$ cat config.mk
export PLATFORM = ihp-sg13g2
export DESIGN_NAME = divisor_sequencial
export DESIGN_NICKNAME = d
export VERILOG_FILES = /design/src/rtl/divisor_sequencial.sv
export SDC_FILE = /design/constraint.sdc
export NUM_CORES = 1
export LEC_CHECK = 0
export ABC_AREA = 1
export ABC_CLOCK_PERIOD_IN_PS = 2100
export BUFFER_PORTS_ARGS = -buffer_cell sg13g2_buf_2
export CAP_MARGIN = 20
export CORE_MARGIN = 20
export CORE_UTILIZATION = 58
export CTS_BUF_LIST = sg13g2_buf_4
export DETAILED_ROUTE_END_ITERATION = 16
export PLACE_DENSITY = 0.84
export SLEW_MARGIN = 20
export SYNTH_ARGS = -nofsm -noshare
export SYNTH_HDL_FRONTEND = slang
export SYNTH_SLANG_ARGS = --single-unit
$ cat constraint.sdc
create_clock -name Clk -period 2.1 [get_ports Clk]
set_input_delay 0.315 -clock Clk [delete_from_list [all_inputs] [get_ports Clk]]
set_output_delay 0.315 -clock Clk [all_outputs]
set_load 0.03 [all_outputs]
$ cat src/rtl/divisor_sequencial.sv
// -----------------------------------------------------------------------------
// divisor_sequencial
//
// Sequential restoring divider. Divides a 2*WIDTH-bit dividend by a WIDTH-bit
// divisor and produces one quotient bit per clock. It is the counterpart of the
// shift-add multiplier: a product it generates can be divided back into its
// operands. The start handshake (rising edge on Sy) and the registered results
// with a one-cycle completion pulse match the multiplier.
//
// Ports
//   Clk        in   1        clock, rising edge
//   Reset      in   1        asynchronous, active-low reset
//   Dividendo  in   2*WIDTH  dividend, sampled only on the start edge
//   Divisor    in   WIDTH    divisor, sampled only on the start edge
//   Sy         in   1        start request; a 0->1 transition starts a division
//   Quociente  out  WIDTH    quotient, registered
//   Resto      out  WIDTH    remainder, registered
//   Busy       out  1        high while a division is in progress
//   Done       out  1        one-cycle pulse when the results are valid
//   Overflow   out  1        quotient does not fit in WIDTH bits, or Divisor==0
//
// Timing
//   Normal division : Busy for WIDTH cycles, then Done in the next cycle.
//   Overflow        : Done in the cycle right after the start edge; Quociente
//                     and Resto keep their previous values.
//   A new start may be issued in the Done cycle (back-to-back operation).
// -----------------------------------------------------------------------------
module divisor_sequencial #(
    parameter int unsigned WIDTH = 16
) (
    input  logic                 Clk,
    input  logic                 Reset,
    input  logic [2*WIDTH-1:0]   Dividendo,
    input  logic [WIDTH-1:0]     Divisor,
    input  logic                 Sy,
    output logic [WIDTH-1:0]     Quociente,
    output logic [WIDTH-1:0]     Resto,
    output logic                 Busy,
    output logic                 Done,
    output logic                 Overflow
);

    localparam int unsigned CntW = $clog2(WIDTH + 1);

    typedef enum logic [1:0] {
        StIdle,
        StCalc,
        StDone
    } state_e;

    // -------------------------------------------------------------------------
    // State
    // -------------------------------------------------------------------------
    state_e           state_q, state_d;
    // Partial remainder. It always stays below the divisor between steps, so
    // WIDTH bits are enough; the shifted-in bit lives in a_sh below.
    logic [WIDTH-1:0] a_q, a_d;
    logic [WIDTH-1:0] q_q, q_d;      // low dividend half, becomes the quotient
    logic [WIDTH-1:0] dvs_q, dvs_d;  // divisor captured at the start edge
    logic [CntW-1:0]  count_q, count_d;

    logic             sy_prev_q;     // Sy delayed by one cycle for edge detect
    // Set once Sy has been seen low after reset; stops a Sy held high through
    // reset release from looking like a fresh rising edge.
    logic             sy_armed_q;

    logic [WIDTH-1:0] quo_q, quo_d;
    logic [WIDTH-1:0] rem_q, rem_d;
    logic             busy_q, busy_d;
    logic             done_q, done_d;
    logic             ovf_q, ovf_d;

    // -------------------------------------------------------------------------
    // Datapath helpers
    // -------------------------------------------------------------------------
    logic             start;
    logic             hi_ge_dvs;
    logic [WIDTH:0]   a_sh;
    logic [WIDTH-1:0] a_sub;
    logic             step_ok;
    logic [WIDTH-1:0] a_step;
    logic [WIDTH-1:0] q_step;

    always_comb begin
        start     = Sy & ~sy_prev_q & sy_armed_q;

        // High half >= divisor means the quotient needs more than WIDTH bits;
        // this also catches a zero divisor.
        hi_ge_dvs = (Dividendo[2*WIDTH-1:WIDTH] >= Divisor);

        // One restoring step: shift {A,Q} left, try subtracting the divisor.
        a_sh      = {a_q, q_q[WIDTH-1]};
        step_ok   = (a_sh >= {1'b0, dvs_q});
        // When the subtraction succeeds the true result is below the divisor,
        // so the modulo-2^WIDTH difference is exact.
        a_sub     = a_sh[WIDTH-1:0] - dvs_q;
        a_step    = step_ok ? a_sub : a_sh[WIDTH-1:0];
        q_step    = {q_q[WIDTH-2:0], step_ok};
    end

    // -------------------------------------------------------------------------
    // Next-state logic
    // -------------------------------------------------------------------------
    always_comb begin
        state_d = state_q;
        a_d     = a_q;
        q_d     = q_q;
        dvs_d   = dvs_q;
        count_d = count_q;
        quo_d   = quo_q;
        rem_d   = rem_q;
        busy_d  = busy_q;
        done_d  = 1'b0;
        ovf_d   = ovf_q;

        unique case (state_q)
            StIdle, StDone: begin
                busy_d  = 1'b0;
                state_d = StIdle;
                if (start) begin
                    a_d     = Dividendo[2*WIDTH-1:WIDTH];
                    q_d     = Dividendo[WIDTH-1:0];
                    dvs_d   = Divisor;
                    count_d = '0;
                    ovf_d   = 1'b0;
                    if (hi_ge_dvs) begin
                        // Results keep their old values; only the flag moves.
                        state_d = StDone;
                        ovf_d   = 1'b1;
                        done_d  = 1'b1;
                    end else begin
                        state_d = StCalc;
                        busy_d  = 1'b1;
                    end
                end
            end

            StCalc: begin
                a_d     = a_step;
                q_d     = q_step;
                count_d = count_q + CntW'(1);
                if (count_q == CntW'(WIDTH - 1)) begin
                    state_d = StDone;
                    busy_d  = 1'b0;
                    done_d  = 1'b1;
                    quo_d   = q_step;
                    rem_d   = a_step;
                end
            end

            default: begin
                state_d = StIdle;
                busy_d  = 1'b0;
            end
        endcase
    end

    // -------------------------------------------------------------------------
    // Registers
    // -------------------------------------------------------------------------
    always_ff @(posedge Clk or negedge Reset) begin
        if (!Reset) begin
            state_q    <= StIdle;
            a_q        <= '0;
            q_q        <= '0;
            dvs_q      <= '0;
            count_q    <= '0;
            sy_prev_q  <= 1'b0;
            sy_armed_q <= 1'b0;
            quo_q      <= '0;
            rem_q      <= '0;
            busy_q     <= 1'b0;
            done_q     <= 1'b0;
            ovf_q      <= 1'b0;
        end else begin
            state_q    <= state_d;
            a_q        <= a_d;
            q_q        <= q_d;
            dvs_q      <= dvs_d;
            count_q    <= count_d;
            sy_prev_q  <= Sy;
            sy_armed_q <= sy_armed_q | ~Sy;
            quo_q      <= quo_d;
            rem_q      <= rem_d;
            busy_q     <= busy_d;
            done_q     <= done_d;
            ovf_q      <= ovf_d;
        end
    end

    assign Quociente = quo_q;
    assign Resto     = rem_q;
    assign Busy      = busy_q;
    assign Done      = done_q;
    assign Overflow  = ovf_q;

endmodule
==> results_dict.tcl, run 1 <==
set metrics [dict create \
    status "finished, violations left" \
    violations "max-fanout violations, negative setup slack" \
    dr.first_iter.drc_count 226 \
    synth_most_common_cell "nand2_1" \
    syn2layout_area_growth_pct 16.5 \
    die_w_um 163 \
    tap_cells 0 \
    min_path_cells 1 \
    timing.rr.end "a_q[0]$_DFFE_PN0P_" \
    max_freq_mhz 445 \
    hold-worst-slack_ns 0.119 \
    hold_path_end "sy_prev_q$_DFF_PN0_" \
    slew_violations 0 \
    finalHoldViolCount 0 \
    worstPathRequired_ns 2.27 \
    cts_root_buf "buf_4" \
    netlist_top_cells_count "nand2_1 (134), dfrbpq_1 (91), inv_1 (73)" \
    rows 31 \
    setup_ws_ns -0.148 \
    yosys-top-cells-area "dfrbpq_1 (51%), nand2_1 (11%), nand3_1 (6.1%)" \
    relSlewSlack_pct 87.5 \
    synth_area_per_cell_um2 14.9 \
    worst-setup-path-type "register to register" \
    num-fill-cells 687 \
    wl_per_cell_um 23.9 \
    grt_pass1_wl_um 28700 \
    die_y_um 163 \
    design.core.area_mm2 0.0143 \
    r2r_cells 23 \
    reg2reg_slack_ns -0.15 \
    fin_crit_sh_pct 107 \
    synth_top_area_cell "dfrbpq_1" \
    leakagePower_nw 317 \
    insertion_delay_ns 0.29 \
    die_area_mm2 0.0265 \
    cts_buffer_depth 2 \
    clk_pin_slew_ns 0.05 \
    endpoint_kind "register" \
    p_per_area_mw_per_mm2 757 \
    ant_nets 0 \
    gp_routability_congestion 0.515 \
    dr_total_vias 4532 \
    crit_fanout 3 \
    nets 801 \
    antennaDiodeCount 0 \
    vias_per_cell 6.02 \
    h-tree-depth 4 \
    ioPinCount 86 \
    rsz0062_at_grt "true" \
    clock_skew_ns 0.00467 \
    fin_crit_ns 2.25 \
    place_hpwl_um 13700 \
    synth_seq_cells 91 \
    globalRoute.totalOverflow 0 \
    critPathArrivalTime_ns 2.42 \
    synthesis.nets 637 \
    cts_inserted_buffers 17 \
    synth_top_area_share_pct 51.1 \
    setup_viol 34 \
    fanout_violations 1 \
    ys_seq_area_share_pct 51.1 \
    syn-cell-area_mm2 0.00873 \
    cts_tree "done" \
    worstMarginPinSlew_ns 0.313 \
    drc 0 \
    cts.sinks 91 \
    antenna_found_initial 0 \
    worst_setup_path_start_kind "register" \
    reg2reg_from "dvs_q[0]$_DFFE_PN0P_" \
    routed_wl_um 18000 \
    grt_max_degree 17 \
    syn_inst 586 \
    ys.warnings.count 1 \
    dr.pass1.iters 4 \
    synthFlopType "dfrbpq_1" \
    synth.distinct_cells 25 \
    final_util_pct 70.9 \
    initial_core_util_pct 60.8 \
    grt_pass1_vias 4547 \
    track_usage_pct 9.35 \
    max-vdd-ir-drop_mv 17.1 \
    hp-start "Sy" \
    maxCapViolations 0 \
    min_path_type "input port to register" \
    drive_gt1_share_pct 18.2 \
    io_buffers 85 \
]
==> cell usage in the layout (no fill, tap or decap), types with 2 or more instances in the layout <==
cell,Yosys,routed
a21oi_1,15,15
a221oi_1,15,15
a22oi_1,31,31
buf_1,12,79
buf_2,0,88
buf_4,12,20
buf_8,1,2
dfrbpq_1,91,86
dfrbpq_2,0,5
inv_1,73,78
inv_4,2,2
nand2_1,134,132
nand2_2,15,17
nand2b_1,13,13
nand3_1,59,59
nor2_1,32,31
nor2_2,1,2
nor2b_1,7,7
nor3_1,2,2
o21ai_1,46,46
xnor2_1,16,16
xor2_1,3,3
==> layer usage <==
layer   global-route usage [%]  wire length, um
Metal2                    24.6             9900
Metal3                    14.0             7460
Metal5                       0                6
Metal4                   0.121              667
==> cell families after synthesis <==
kind of cell / synth area share [%]
AND/OR/NAND/NOR: 24.6
XOR/XNOR: 3.16
flip-flops: 51.1
AO/OA/AOI/OAI: 12.7
buffers and inverters: 8.48
==> worst max-delay path, stage by stage, from the launching register on <==
cell and delay (ns):
dfrbpq_2 0.20, inv_4 0.03, nor2_2 0.04, o21ai_1 0.15, nand2_2 0.08, nand2_2 0.05, nand2_2 0.05, nand3_1 0.06
nand3_1 0.12, nand2_2 0.06, nand3_1 0.11, nand2_2 0.06, nand3_1 0.11, nand2_1 0.07, nand3_1 0.13, nand2_2 0.06
nand3_1 0.10, nand2_1 0.06, nand3_1 0.14, buf_4 0.13, buf_8 0.08, nand3_1 0.06, nand3_1 0.12, nand2_1 0.06
==> worst max path at each step <==
stage | startpoint | end | slack [ns]
final | dvs_q[0]$_DFFE_PN0P_ | a_q[0]$_DFFE_PN0P_ | -0.15
after global routing | dvs_q[0]$_DFFE_PN0P_ | a_q[0]$_DFFE_PN0P_ | -0.32
after CTS | dvs_q[1]$_DFFE_PN0P_ | Resto[15]$_DFFE_PN0P_ | 0.005
after detailed placement | dvs_q[0]$_DFFE_PN0P_ | Resto[6]$_DFFE_PN0P_ | -0.05
after global placement | dvs_q[0]$_DFFE_PN0P_ | Resto[13]$_DFFE_PN0P_ | 0.07
after floorplan | dvs_q[0]$_DFFE_PN0P_ | a_q[8]$_DFFE_PN0P_ | 0.22
==> per-stage QoR <==
step | instances | setup WS (ns) | instance area, um^2 | setup TNS [ns] | power, mW
5_1_grt | 753 | -0.323 | 10200 | -8.50 | 8.15
3_5_place_dp | 702 | -0.0522 | 9610 | -0.416 | 6.57
6_report | 753 | -0.148 | 10200 | -2.70 | 7.70
2_1_floorplan | 586 | 0.223 | 8730 | 0 | 5.84
3_3_place_gp | 702 | 0.0683 | 9610 | 0 | 6.44
4_1_cts | 744 | 0.00529 | 10100 | 0 | 7.47
==> layout make-up <==
type                            instances  area, um^2  area share, %
Clock inverter                          5        27.2          0.268
Clock buffer                           17         247           2.43
Multi-Input combinational cell        392        3540           34.8
Timing Repair Buffer                  172        1460           14.4
Sequential cell                        91        4470           43.9
Inverter                               76         426           4.19
==> report_power, final <==
group          total (mW)  internal, mW  switching (mW)
Clock               0.693         0.303           0.390
Sequential           3.63          3.33           0.301
Combinational        3.37          1.38            1.99
==> registers in the layout, indices dropped and copies added (netlist names) <==
signal,count
Quociente,16
Resto,16
a_q,16
dvs_q,16
q_q,16
count_q,5
state_q,2
Done,1
Overflow,1
sy_armed_q,1
sy_prev_q,1
==> what timing repair did <==
item,in CTS,in global routing
hold buffers,0,0
resized for setup,8,9
pin swaps,4,18
endpoints found under the setup margin,26,34
setup buffers,20,12
No activity file was read; power rests on OpenSTA's default activity.
==> run 2: changes to the inputs <==
--- a/config.mk
+++ b/config.mk
@@ -6,13 +6,14 @@
 export NUM_CORES = 1
 export LEC_CHECK = 0
 export ABC_AREA = 1
-export ABC_CLOCK_PERIOD_IN_PS = 2100
+export ABC_CLOCK_PERIOD_IN_PS = 2300
 export BUFFER_PORTS_ARGS = -buffer_cell sg13g2_buf_2
 export CAP_MARGIN = 20
 export CORE_MARGIN = 20
 export CORE_UTILIZATION = 58
 export CTS_BUF_LIST = sg13g2_buf_4
 export DETAILED_ROUTE_END_ITERATION = 16
+export MAX_ROUTING_LAYER = Metal4
 export PLACE_DENSITY = 0.84
 export SLEW_MARGIN = 20
 export SYNTH_ARGS = -nofsm -noshare
==> constraint.sdc (replaced) <==
create_clock -name Clk -period 2.3 [get_ports Clk]
set_input_delay 0.345 -clock Clk [delete_from_list [all_inputs] [get_ports Clk]]
set_output_delay 0.345 -clock Clk [all_outputs]
set_load 0.03 [all_outputs]
==> results_dict.tcl, run 2 (synthesized netlist as in run 1, its figures left out) <==
set metrics [dict create \
    ioPinCount 86 \
    wl_per_cell_um 24.7 \
    initial_core_util_pct 60.8 \
    reg2reg_slack_ns 0.08 \
    endpoint "Resto[5]$_DFFE_PN0P_" \
    endpoint_kind "register" \
    relSlewSlack_pct 87.6 \
    status "finished, violations left" \
    reg2reg_from "dvs_q[0]$_DFFE_PN0P_" \
    gp_routability_congestion 0.635 \
    tap_cells 0 \
    num-fill-cells 721 \
    worst_setup_path_start_kind "register" \
    p_total_mw 6.87 \
    grt_pass1_vias 4447 \
    cts_buffer_depth 2 \
    place_hpwl_um 13700 \
    max_stage_delay_ns 0.20 \
    slew_violations 0 \
    violations "max-fanout violations" \
    grt_max_degree 17 \
    design.core.area_mm2 0.0143 \
    grt_pass1_wl_um 27700 \
    critical_path.top_delay_family "simple AND/OR/NAND/NOR gates" \
    crit_buf_inv 3 \
    cts-hold-fix-buffers 0 \
    track_usage_pct 12.6 \
    fin_crit_sh_pct 96.5 \
    drive_gt1_share_pct 18.2 \
    drc 0 \
    syn2layout_area_growth_pct 14.5 \
    die_y_um 163 \
    antennaDiodeCount 0 \
    p_per_area_mw_per_mm2 688 \
    setup_ws_ns 0.0794 \
    cts_root_buf "buf_4" \
    leakagePower_nw 321 \
    final_common_cell "nand2_1" \
    wl_metal4_um 1180 \
    final_cell_mix "nand2_1 (132), dfrbpq_1 (87), buf_2 (86), inv_1 (78), nand3_1 (59)" \
    rsz0062_at_grt "true" \
    pre_cts_ws_ns 0.0930 \
    crit_path_cell_trace "inv_4 > nor2_2 > o21ai_1 > nand2_2 > nand2_2 > nand2_2 > nand3_1 > nand3_1 > nand2_1 > nand3_1 > nand2_2 > nand3_1 > nand2_1 > nand3_1 > nand2_2 > nand3_1 > nand2_1 > nand3_1 > nand2_2 > buf_8 > buf_1 > nand2_2 > nand3_1 > nand2_1" \
    globalRoute.totalOverflow 0 \
    critPathArrivalTime_ns 2.40 \
    die_area_mm2 0.0265 \
    wl_metal3_um 7560 \
    path_common_cell "nand3_1" \
    final_util_pct 69.7 \
    dr.first_iter.drc_count 241 \
    clock_skew_ns 0.00737 \
    insertion_delay_ns 0.30 \
    rows 31 \
    metal2_length_um 9270 \
    h-tree-depth 4 \
    worstMarginPinSlew_ns 0.311 \
    routed_wl_um 18000 \
    dr_total_vias 4474 \
    dr.pass1.iters 4 \
    die_w_um 163 \
    antenna_found_initial 0 \
    cts_tree "done" \
    setup.worst_path.start "dvs_q[0]$_DFFE_PN0P_" \
    maxCapViolations 0 \
    cp_slowest_cell "dfrbpq_2" \
    max_freq_mhz 450 \
    vias_per_cell 6.14 \
    finalHoldViolCount 0 \
    crit_cells 24 \
    worst-setup-path-type "register to register" \
    cts_inserted_buffers 17 \
    fin_crit_ns 2.22 \
    nets 777 \
    timing.rr.end "Resto[5]$_DFFE_PN0P_" \
    crit_fanout 6 \
    max-vdd-ir-drop_mv 12.5 \
    ant_nets 0 \
    min_path_type "input port to register" \
    worstPathRequired_ns 2.48 \
    r2r_cells 24 \
    clk_pin_slew_ns 0.05 \
    fanout_violations 1 \
    fin_setup_tns_ns 0 \
    cts.sinks 91 \
    io_buffers 85 \
    setup_viol 0 \
]
-- run 2: changes by cell type in the layout (fill, tap and decap cells not counted), sizes merged --
| cell | delta |
|---|---|
| buf | -24 |
-- run 2: where the power goes --
part	total (mW)	switching, mW	internal [mW]
clock network	0.624	0.347	0.276
registers	3.32	0.276	3.04
logic	2.93	1.79	1.15
-- run 2: final cells by class --
class	instances	area, um^2	share of cell area [%]
Clock buffer	17	247	2.47
Inverter	76	437	4.38
Multi-Input combinational cell	392	3540	35.4
Timing Repair Buffer	148	1280	12.8
Sequential cell	91	4470	44.7
Clock inverter	5	27.2	0.272
-- run 2: metal layers --
| metal | global-route usage (%) | share of wire (%) | up-vias |
|---|---|---|---|
| Metal5 | - | 0 | - |
| Metal2 | 23.1 | 51 | 2011 |
| Metal3 | 13.9 | 42 | 187 |
| Metal4 | 0.399 | 6.5 | 0 |
| Metal1 | - | - | 2276 |
-- run 2: repair_timing --
action / 4_1_cts / 5_1_grt
resized for setup: 0 / 13
endpoints found under the setup margin: 0 / 34
setup buffers: 0 / 13
-- run 2: worst min-delay path by stage --
stage | cells past startpoint | slack [ns] | to | start
detailed placement | 1 | 0.28 | sy_armed_q$_DFF_PN0_ | sy_armed_q$_DFF_PN0_
global route | 1 | 0.12 | sy_prev_q$_DFF_PN0_ | Sy
CTS | 1 | 0.14 | sy_prev_q$_DFF_PN0_ | Sy
finish | 1 | 0.15 | sy_prev_q$_DFF_PN0_ | Sy
floorplan | 1 | 0.26 | sy_armed_q$_DFF_PN0_ | sy_armed_q$_DFF_PN0_
global placement | 1 | 0.28 | sy_armed_q$_DFF_PN0_ | sy_armed_q$_DFF_PN0_
-- run 2: stage by stage --
stage                     hold slack [ns]  instance area, um^2  cells
after detailed placement            0.278                 9570    694
final                               0.154                 9990    729
after global routing                0.121                 9990    729
after global placement              0.275                 9570    694
after floorplan                     0.262                 8730    586
after CTS                           0.143                 9840    716
==> run 3: changes to the inputs <==
--- a/config.mk
+++ b/config.mk
@@ -14,7 +14,7 @@
 export CTS_BUF_LIST = sg13g2_buf_4
 export DETAILED_ROUTE_END_ITERATION = 16
 export MAX_ROUTING_LAYER = Metal4
-export PLACE_DENSITY = 0.84
+export PLACE_DENSITY = 0.86
 export SLEW_MARGIN = 20
 export SYNTH_ARGS = -nofsm -noshare
 export SYNTH_HDL_FRONTEND = slang
==> results_dict.tcl, run 3 (synthesized netlist as in run 1, its figures left out) <==
set metrics [dict create \
    seqPwrFrac_pct 49.2 \
    grt_pass1_vias 4398 \
    combPwrFrac_pct 41.6 \
    design.core.area_mm2 0.0143 \
    tap_cells 0 \
    drc 0 \
    critPathArrivalTime_ns 2.28 \
    final_common_cell "nand2_1" \
    grt_max_degree 17 \
    pre_cts_ws_ns 0.0429 \
    reg2reg_from "dvs_q[0]$_DFFE_PN0P_" \
    final_cell_mix "nand2_1 (134), buf_2 (93), dfrbpq_1 (89), inv_1 (78), nand3_1 (59)" \
    wl_per_cell_um 23.9 \
    h-tree-depth 4 \
    p_total_mw 6.74 \
    track_usage_pct 12.4 \
    finalHoldViolCount 0 \
    vias_per_cell 5.91 \
    p_per_area_mw_per_mm2 678 \
    worstMarginPinSlew_ns 0.365 \
    path_common_cell "nand3_1" \
    maxCapViolations 0 \
    p_sw_mw 2.31 \
    reg2reg_slack_ns 0.18 \
    die_area_mm2 0.0265 \
    rows 31 \
    swShare_pct 34.2 \
    io_buffers 85 \
    grt_pass1_wl_um 27200 \
    drive_gt1_share_pct 18.5 \
    wl_metal3_um 7350 \
    worst-setup-path-type "register to register" \
    status "finished, violations left" \
    fanout_violations 1 \
    antennaDiodeCount 0 \
    clk_pin_slew_ns 0.05 \
    die_w_um 163 \
    ioPinCount 86 \
    die_y_um 163 \
    worstPathRequired_ns 2.47 \
    ant_nets 0 \
    insertion_delay_ns 0.29 \
    min_path_type "input port to register" \
    r2r_cells 23 \
    dr_total_vias 4278 \
    wl_metal4_um 572 \
    antenna_found_initial 0 \
    routed_wl_um 17300 \
    cts_tree "done" \
    num-fill-cells 688 \
    violations "max-fanout violations" \
    cts-hold-fix-buffers 0 \
    dr.max_layer_used "Metal4" \
    metal2_length_um 9380 \
    internal_power_mw 4.43 \
    cts_inserted_buffers 17 \
    fin_crit_sh_pct 92.1 \
    fin_crit_ns 2.12 \
    cts_root_buf "buf_4" \
    dr.first_iter.drc_count 236 \
    dr.pass1.iters 5 \
    clock_skew_ns 0.00565 \
    globalRoute.totalOverflow 0 \
    gp_routability_congestion 0.639 \
    nets 772 \
    crit_path_cell_trace "inv_4 > nor2_2 > o21ai_1 > nand2_2 > nand2_2 > nand2_2 > nand3_1 > nand3_1 > nand2_1 > nand3_1 > nand2_2 > nand3_1 > nand2_1 > nand3_1 > nand2_2 > nand3_1 > nand2_1 > nand3_1 > buf_2 > buf_4 > nand3_1 > nand3_1 > nand2_1" \
    relSlewSlack_pct 85.4 \
    endpoint "Resto[0]$_DFFE_PN0P_" \
    place_hpwl_um 13600 \
    crit_fanout 8 \
    cp_slowest_cell "dfrbpq_1" \
    setup_viol 0 \
    endpoint_kind "register" \
    timing.rr.end "Resto[0]$_DFFE_PN0P_" \
    max-vdd-ir-drop_mv 33.5 \
    cts.sinks 91 \
    max_stage_delay_ns 0.21 \
    initial_core_util_pct 60.8 \
    leakagePower_nw 330 \
    slew_violations 0 \
    max_freq_mhz 472 \
    clkPwrFrac_pct 9.2 \
    syn2layout_area_growth_pct 13.9 \
    setup.worst_path.start "dvs_q[0]$_DFFE_PN0P_" \
    worst_setup_path_start_kind "register" \
    setup_ws_ns 0.182 \
    cts_buffer_depth 2 \
]
-- run 3: timing repair --
| item | CTS | global route |
|---|---|---|
| resized for setup | 0 | 5 |
| endpoints found under the setup margin | 0 | 34 |
| setup buffers | 0 | 7 |
-- run 3: area by class of cell --
cell class,instances,area (um^2),area share [%]
inverter,76,426,4.29
multi-input combinational,392,3530,35.5
clock inverter,5,27.2,0.274
timing repair buffer,143,1250,12.5
sequential,91,4460,44.9
clock buffer,17,247,2.48
-- run 3: power by group through the flow --
stage / Sequential [mW] / Clock [mW] / Combinational, mW
after floorplan: 3.44 / 0 / 1.90
after CTS: 3.31 / 0.630 / 2.69
after global routing: 3.36 / 0.680 / 3.10
final: 3.32 / 0.618 / 2.81
after detailed placement: 3.34 / 0 / 2.67
after global placement: 3.32 / 0 / 2.58
-- run 3: layer usage --
| layer | GRT usage, % | vias to the layer above |
|---|---|---|
| Metal3 | 13.6 | 126 |
| Metal1 | - | 2273 |
| Metal4 | 0 | 0 |
| Metal2 | 23.1 | 1879 |
| Metal5 | - | - |
-- run 3: how the worst min path moves through the flow --
stage	startpoint	end	slack (ns)	cells past startpoint
3_3_place_gp	sy_armed_q$_DFF_PN0_	sy_armed_q$_DFF_PN0_	0.27	1
4_1_cts	Sy	sy_prev_q$_DFF_PN0_	0.14	1
5_1_grt	Sy	sy_prev_q$_DFF_PN0_	0.12	1
6_report	Sy	sy_prev_q$_DFF_PN0_	0.16	1
3_5_place_dp	sy_armed_q$_DFF_PN0_	sy_armed_q$_DFF_PN0_	0.28	1
2_1_floorplan	sy_armed_q$_DFF_PN0_	sy_armed_q$_DFF_PN0_	0.26	1
-- run 3: per-stage QoR --
step	hold slack (ns)	setup TNS [ns]	instance area (um^2)	std cells	utilization [%]
global placement	0.274	0	9580	695	66.8
finish	0.157	0	9940	724	69.3
detailed placement	0.277	0	9580	695	66.8
CTS	0.140	0	9860	717	68.7
global route	0.118	-0.0366	9940	724	69.3
floorplan	0.262	0	8730	586	-
-- run 3: critical path, delay by kind of cell (launching register included) --
family	cells	cell delay, ns
AO/OA/AOI/OAI	1	0.14
AND/OR/NAND/NOR	19	1.37
buffers and inverters	3	0.27
flip-flops	1	0.21
